===== src/rtl/control_unit.sv =====
// Three-phase sequencer/decoder for the 8-bit CPU datapath: FETCH latches the
// instruction, EXEC drives the operation, PCUPD advances or redirects the PC.
module control_unit #(
    parameter int CW_W  = 22,
    parameter int RET_W = 8
) (
    input  logic              clk,
    input  logic              rst,
    input  logic [15:0]       I,
    input  logic [3:0]        alu_status_latched,
    output logic [CW_W-1:0]   control_word,
    output logic [7:0]        K,
    output logic              halted,
    output logic [RET_W-1:0]  retired
);

    typedef enum logic [1:0] {
        ST_FETCH = 2'd0,
        ST_EXEC  = 2'd1,
        ST_PCUPD = 2'd2,
        ST_HALT  = 2'd3
    } state_t;

    typedef struct packed {
        logic       sl;
        logic       il;
        logic       pcl;
        logic       mr;
        logic       mw;
        logic       b_sel;
        logic       a_sel;
        logic       en_alu;
        logic       ci;
        logic [2:0] fs;
        logic       w;
        logic [2:0] sb;
        logic [2:0] sa;
        logic [2:0] da;
    } cw_t;

    localparam logic [3:0] OP_ALU  = 4'b0000;
    localparam logic [3:0] OP_ADDI = 4'b0001;
    localparam logic [3:0] OP_LD   = 4'b0011;
    localparam logic [3:0] OP_ST   = 4'b0100;
    localparam logic [3:0] OP_JMP  = 4'b0101;
    localparam logic [3:0] OP_BZ   = 4'b0110;
    localparam logic [3:0] OP_BC   = 4'b0111;
    localparam logic [3:0] OP_HALT = 4'b1111;

    localparam logic [2:0] FS_ADD = 3'b000;
    localparam logic [2:0] FS_SUB = 3'b001;
    localparam logic [2:0] FS_AND = 3'b010;

    state_t           state_reg;
    state_t           state_next;
    logic [RET_W-1:0] retired_reg;
    cw_t              cw_next;
    logic [7:0]       k_next;

    logic [3:0] opcode;
    logic [2:0] rd;
    logic       flag_z;
    logic       flag_c;
    logic       branch_taken;
    logic       unused_flags;

    assign opcode = I[15:12];
    assign rd     = I[11:9];
    assign flag_z = alu_status_latched[0];
    assign flag_c = alu_status_latched[1];
    // N and V are reported by the datapath but no branch in this ISA tests them.
    assign unused_flags = ^alu_status_latched[3:2];

    always_comb begin
        branch_taken = 1'b0;
        case (opcode)
            OP_JMP:  branch_taken = 1'b1;
            OP_BZ:   branch_taken = flag_z;
            OP_BC:   branch_taken = flag_c;
            default: branch_taken = 1'b0;
        endcase
    end

    always_comb begin
        cw_next    = '0;
        k_next     = 8'h00;
        state_next = state_reg;

        case (state_reg)
            ST_FETCH: begin
                cw_next.il = 1'b1;
                state_next = ST_EXEC;
            end

            ST_EXEC: begin
                state_next = (opcode == OP_HALT) ? ST_HALT : ST_PCUPD;
                case (opcode)
                    OP_ALU: begin
                        cw_next.da     = rd;
                        cw_next.sa     = I[8:6];
                        cw_next.sb     = I[5:3];
                        cw_next.fs     = I[2:0];
                        cw_next.ci     = (I[2:0] == FS_SUB);
                        cw_next.w      = 1'b1;
                        cw_next.en_alu = 1'b1;
                        cw_next.sl     = 1'b1;
                    end
                    OP_ADDI: begin
                        cw_next.da     = rd;
                        cw_next.sa     = rd;
                        cw_next.b_sel  = 1'b1;
                        cw_next.fs     = FS_ADD;
                        cw_next.en_alu = 1'b1;
                        cw_next.w      = 1'b1;
                        cw_next.sl     = 1'b1;
                        k_next         = I[7:0];
                    end
                    OP_LD: begin
                        cw_next.mr = 1'b1;
                        cw_next.w  = 1'b1;
                        cw_next.da = rd;
                        k_next     = I[7:0];
                    end
                    OP_ST: begin
                        // rd AND rd puts the register value onto the data bus
                        cw_next.mw     = 1'b1;
                        cw_next.en_alu = 1'b1;
                        cw_next.fs     = FS_AND;
                        cw_next.sa     = rd;
                        cw_next.sb     = rd;
                        k_next         = I[7:0];
                    end
                    default: begin
                        cw_next = '0;
                    end
                endcase
            end

            ST_PCUPD: begin
                cw_next.pcl    = 1'b1;
                cw_next.a_sel  = 1'b1;
                cw_next.b_sel  = 1'b1;
                cw_next.en_alu = 1'b1;
                cw_next.fs     = FS_ADD;
                // Taken: PC + signed offset; otherwise PC + 0 + carry-in = PC + 1
                if (branch_taken) begin
                    k_next     = I[7:0];
                    cw_next.ci = 1'b0;
                end else begin
                    k_next     = 8'h00;
                    cw_next.ci = 1'b1;
                end
                state_next = ST_FETCH;
            end

            ST_HALT: begin
                state_next = ST_HALT;
            end

            default: begin
                state_next = ST_FETCH;
            end
        endcase

        if (rst) begin
            cw_next = '0;
            k_next  = 8'h00;
        end
    end

    always_ff @(posedge clk) begin
        if (rst) begin
            state_reg   <= ST_FETCH;
            retired_reg <= '0;
        end else begin
            state_reg <= state_next;
            if (state_reg == ST_PCUPD) begin
                retired_reg <= retired_reg + 1'b1;
            end
        end
    end

    assign control_word = cw_next;
    assign K            = k_next;
    assign halted       = (state_reg == ST_HALT) && !rst;
    assign retired      = retired_reg;

endmodule


===== config.mk =====
export PLATFORM = ihp-sg13g2
export DESIGN_NAME = control_unit
export DESIGN_NICKNAME = d
export VERILOG_FILES = /design/src/rtl/control_unit.sv
export SDC_FILE = /design/constraint.sdc
export NUM_CORES = 1
export LEC_CHECK = 0
export BUFFER_PORTS_ARGS = -buffer_cell sg13g2_buf_2
export CAP_MARGIN = 30
export CORE_AREA = 20 20 83 86
export DETAILED_ROUTE_END_ITERATION = 8
export DIE_AREA = 0 0 103 106
export PLACE_DENSITY = 0.85
export SLEW_MARGIN = 15
export SYNTH_ARGS = -nofsm -noshare
export SYNTH_HDL_FRONTEND = slang
export SYNTH_SLANG_ARGS = --single-unit

===== constraint.sdc =====
create_clock -name clk -period 2.65 [get_ports clk]
set_clock_uncertainty 0.05 [all_clocks]
set_input_delay 0.1325 -clock clk [delete_from_list [all_inputs] [get_ports clk]]
set_output_delay 0.1325 -clock clk [all_outputs]
set_load 0.02 [all_outputs]

==> results of run 1 <==
## per-layer routing
metal   wire (um)  GRT usage  up-vias
Metal1          -          -      545
Metal2       2190      0.144      467
Metal3       2180     0.0915       19
Metal4         84   0.000460        0
Metal5          0          0        -
## worst register-to-register path, stage delays in order, from the launching register on
cell,delay (ns)
dfrbpq_1,0.23
nand3_1,0.20
nor4_1,0.22
xnor2_1,0.13
nor2_1,0.04
## power by group
group	internal [mW]	switching, mW	total, mW
logic	0.0277	0.0388	0.0665
clock network	0.0225	0.0291	0.0517
registers	0.208	0.00315	0.211
## kinds of logic (layout without fill, tap and decap cells)
| group | count (synthesis) | count (layout) | synth area share |
|---|---|---|---|
| buffers and inverters | 19 | 80 | 0.0850 |
| AO/OA/AOI/OAI | 12 | 12 | 0.0804 |
| other | 1 | 10 | 0.00454 |
| AND/OR/NAND/NOR | 72 | 72 | 0.442 |
| XOR/XNOR | 9 | 9 | 0.0816 |
| flip-flops | 10 | 10 | 0.306 |
## Yosys cell counts
master	number
a22oi_1	4
a21o_1	2
nor2b_2	1
nand3_1	3
nor3_1	14
xnor2_1	7
or2_1	3
nand4_1	1
tiehi	1
nor2b_1	6
inv_1	13
and2_1	3
nor4_2	4
a221oi_1	1
dfrbpq_1	10
o21ai_1	5
nor4_1	2
nand2b_2	3
xor2_1	2
nand2b_1	5
buf_1	3
nand2_1	7
nor2_1	17
buf_4	3
nor3_2	3
## final cells by class
type                    count  area (um2)
clock buffers               3        27.2
fillers                   209        1580
inverters                  13        70.8
multi-input cells          93         967
flip-flops and latches     10         490
tie cells                  10        72.6
repair buffers             64         570
## worst max-delay path by stage
stage	startpoint	cells past startpoint	slack, ns	to
after floorplan	state_reg[1]	5	1.54	control_word[0]
after global placement	I[13]	7	1.33	K[0]
after detailed placement	I[13]	7	1.25	K[1]
after CTS	state_reg[1]	6	1.14	K[1]
after global routing	state_reg[1]	6	1.01	K[1]
final	state_reg[1]	6	1.14	K[1]
## cells in the final DEF (no fill, tap or decap), types with 4 or more instances in the layout
cell      instances
nand2_1           7
dfrbpq_1         10
nor2b_1           6
buf_2            61
buf_1             6
nor4_2            4
xnor2_1           7
inv_1            13
tiehi            10
o21ai_1           5
a22oi_1           4
nand2b_1          5
nor2_1           17
nor3_1           14
==> results.cfg, run 1 <==
[min_path]
hold_start = I[12]
hold_depth = 4
hold_path_end = state_reg[0]
hp-class = input port to flop

[placement]
gp_congestion = 0.613
dp_slack_ns = 1.25
place_hpwl_um = 3810
portBuffers = 58
placedInstanceArea_mm2 = 0.00217
post-place-cells = 190

[timing]
holdWs_ns = 0.241
rsz0062_at_grt = false
hold_viol = 0
drv_fanout = 0
max_freq_mhz = 664
period_minus_slack_ns = 1.51
fin_crit_sh = 0.568
setup_ws_ns = 1.14
finalSetupViolations = 0
slew_headroom = 0.845
tightest_slew_ns = 0.389
slew_viol_final = 0
tns_ns = 0

[pwr]
leakagePower_nw = 110
vdd_drop_max_v = 0.000559
power.total_uw = 329
power_density_mw_per_mm2 = 150

[final_layout]
nNetsFinal = 217
largest_reg_flops = 8
drive_gt1_frac = 0.373
postLayoutCellArea_mm2 = 0.00220
n_antenna_cell = 0
syn_to_final_growth_pct = 37.3
fin_cells = 193
fin_util = 0.582

[global_route]
antenna_found_initial = 0
grt_pass1_wl_um = 6860
grt_pass1_vias = 1059
grtUsageTotal = 0.0571
overflow = 0
grt_max_degree = 9

[yosys]
synthTopCellsByArea = dfrbpq_1 (31%), nor3_1 (7.9%), nor2_1 (7.7%)
synth_top_cell_by_area = dfrbpq_1
ys_types = 25
ys_ff_latch = 10
synth.cell_area_mm2 = 0.00160
synth_seq_area_share = 0.306
postSynthCellCount = 123
syn_avg_cell_area_um2 = 13.0
ys_warn_count = 1
synth_top_cell_area_share = 0.306

[critical_path]
r2r_cells = 4
r2r_start = retired[0]
cpPeakStageDelay_ns = 0.23
path_buf_inv = 2
required_ns = 2.47
critPathMaxFanout = 8
cp_cell_sequence = nand2b_2, buf_1, nor2_1, a22oi_1, nor3_1, buf_2
critical_path.slowest_cell = a22oi_1
crit_arrival_ns = 1.32
setup.worst_path.start_class = flop
end_kind = output port
reg2reg_slack_ns = 1.66
worstSetupPathType = flop to output port
path_delay_family = simple AND/OR/NAND/NOR gates
r2r_end = retired[7]

[floorplanning]
design.die.area_mm2 = 0.0109
num_io_pins = 61
fp-row-count = 16
die_y_um = 106
initial_core_util = 0.424
tap_cells = 0
fp.dieW_um = 103
coreArea_mm2 = 0.00377

[flow_run]
drv_cap = 0

[routing]
finalWirelength_um = 4460
drc_errors = 0
routed_via_density = 5.34
drtPass1Iterations = 4
vias = 1031
initialDrtViolationCount = 79
ant_nets = 0
wl_per_cell_um = 23.1

[cts]
root_buffer = buf_2
numCtsBuffers = 3
htreeDepth = 1
cts_sinks = 10
cts_hold_buffers = 0
postCtsSetupBuffers = 0
path_clk_slew_ns = 0.06
cts_resized = 0
cts_tree = built
cts_buffer_depth = 2
clock_latency_ns = 0.16

[status]
status = finished clean
No activity file was read; power rests on OpenSTA's default activity.
==> run 2: changes to the inputs <==
Clock period 2.65 ns to 1.6 ns, I/O delays scaled along.
==> run 2 against run 1 <==
Sequential cell count did not move. Total power rose by 65%. Clock power rose by 63%. Design area did not move. Sequential power rose by 66%. Non-clock buffer count did not move. Critical path type unchanged. Largest cell class unchanged.
==> results.cfg, run 2 (same netlist as run 1, synthesis figures left out) <==
[floorplanning]
initial_core_util = 0.424
die_y_um = 106
fp.dieW_um = 103
num_io_pins = 61
coreArea_mm2 = 0.00377
design.die.area_mm2 = 0.0109
fp-row-count = 16
tap_cells = 0

[timing]
tns_ns = 0
hold_viol = 0
slew_viol_final = 0
max_freq_mhz = 705
period_minus_slack_ns = 1.42
holdWs_ns = 0.210
rsz0062_at_grt = false
fin_crit_sh = 0.887
slew_headroom = 0.843
finalSetupViolations = 0
drv_fanout = 0
tightest_slew_ns = 0.393

[status]
status = finished clean

[final_layout]
layout_common_cells = buf_2 (61), nor2_1 (17), nor3_1 (14), inv_1 (13)
syn_to_final_growth_pct = 37.3
n_antenna_cell = 0
postLayoutCellArea_mm2 = 0.00220
fill_cells = 219
drive_gt1_frac = 0.373
fin_util = 0.582
layout_commonest_cell = buf_2
nNetsFinal = 217
largest_reg_flops = 8

[cts]
path_clk_slew_ns = 0.05
cts_resized = 0
root_buffer = buf_2
htreeDepth = 1
clock_latency_ns = 0.15
cts_buffer_depth = 2
cts_sinks = 10
postCtsSetupBuffers = 0
cts_tree = built
cts_hold_buffers = 0
numCtsBuffers = 3

[routing]
wl_metal2_um = 2270
highest_layer = Metal4
drtPass1Iterations = 4
wl_per_cell_um = 23.6
ant_nets = 0
initialDrtViolationCount = 46
routed_via_density = 5.35
vias = 1033
drc_errors = 0
finalWirelength_um = 4550
wl_metal3_um = 2200
wl_metal4_um = 78

[global_route]
grt_pass1_vias = 1058
grt_pass1_wl_um = 6970
grtUsageTotal = 0.0577
grt_max_degree = 9
overflow = 0
antenna_found_initial = 0

[critical_path]
worstSetupPathType = flop to output port
critPathMaxFanout = 8
cp_cell_sequence = nand2b_2, buf_1, nor2_1, a22oi_1, nor3_1, buf_2
crit_arrival_ns = 1.29
end_kind = output port
cpPeakStageDelay_ns = 0.23
required_ns = 1.47
critical_path.slowest_cell = a22oi_1
setup.worst_path.start_class = flop

[placement]
portBuffers = 58
placedInstanceArea_mm2 = 0.00217
place_hpwl_um = 3900
gp_congestion = 0.613

[pwr]
leakagePower_nw = 108
vdd_drop_max_v = 0.000768
power.total_uw = 545
power_density_mw_per_mm2 = 248

[min_path]
hp-class = input port to flop

[flow_run]
drv_cap = 0
-- run 2: cell counts in the layout (fill, tap and decap cells not counted) --
No cell type changed its count.
-- run 2: power by group --
| part | internal, mW | switching (mW) | total, mW |
|---|---|---|---|
| Sequential | 0.344 | 0.00522 | 0.350 |
| Clock | 0.0372 | 0.0472 | 0.0845 |
| Combinational | 0.0459 | 0.0645 | 0.110 |
| Total | 0.428 | 0.117 | 0.545 |
-- run 2: final cells by class --
| class | instances | area, um2 | area share |
|---|---|---|---|
| multi-input combinational | 93 | 967 | 0.440 |
| timing repair buffer | 64 | 570 | 0.259 |
| sequential | 10 | 490 | 0.223 |
| tie | 10 | 72.6 | 0.0330 |
| inverter | 13 | 70.8 | 0.0322 |
| clock buffer | 3 | 27.2 | 0.0124 |
-- run 2: critical path, delay by kind of cell, from the launching register on --
| kind | cells | cell delay [ns] |
|---|---|---|
| compound gates | 1 | 0.23 |
| buf+inv | 2 | 0.30 |
| flops | 1 | 0.21 |
| simple gates | 3 | 0.39 |
-- run 2: routing by layer --
metal,GRT usage,vias to the layer above
Metal4,0,0
Metal3,0.0932,20
Metal2,0.145,468
Metal1,-,545
Metal5,0,-
-- run 2: worst paths after layout --
check | start | cells past startpoint | slack, ns | endpoint
setup / recovery | state_reg[1] | 6 | 0.18 | K[0]
hold / removal | I[14] | 4 | 0.21 | state_reg[0]
setup reg to reg | retired[0] | 4 | 0.61 | retired[7]
hold reg to reg | retired[7] | 2 | 0.28 | retired[7]
-- run 2: through the flow --
step,instances,worst slack [ns]
finish,193,0.181
global route,193,0.0592
CTS,193,0.179
detailed placement,190,0.342
global placement,190,0.422
floorplan,132,0.545
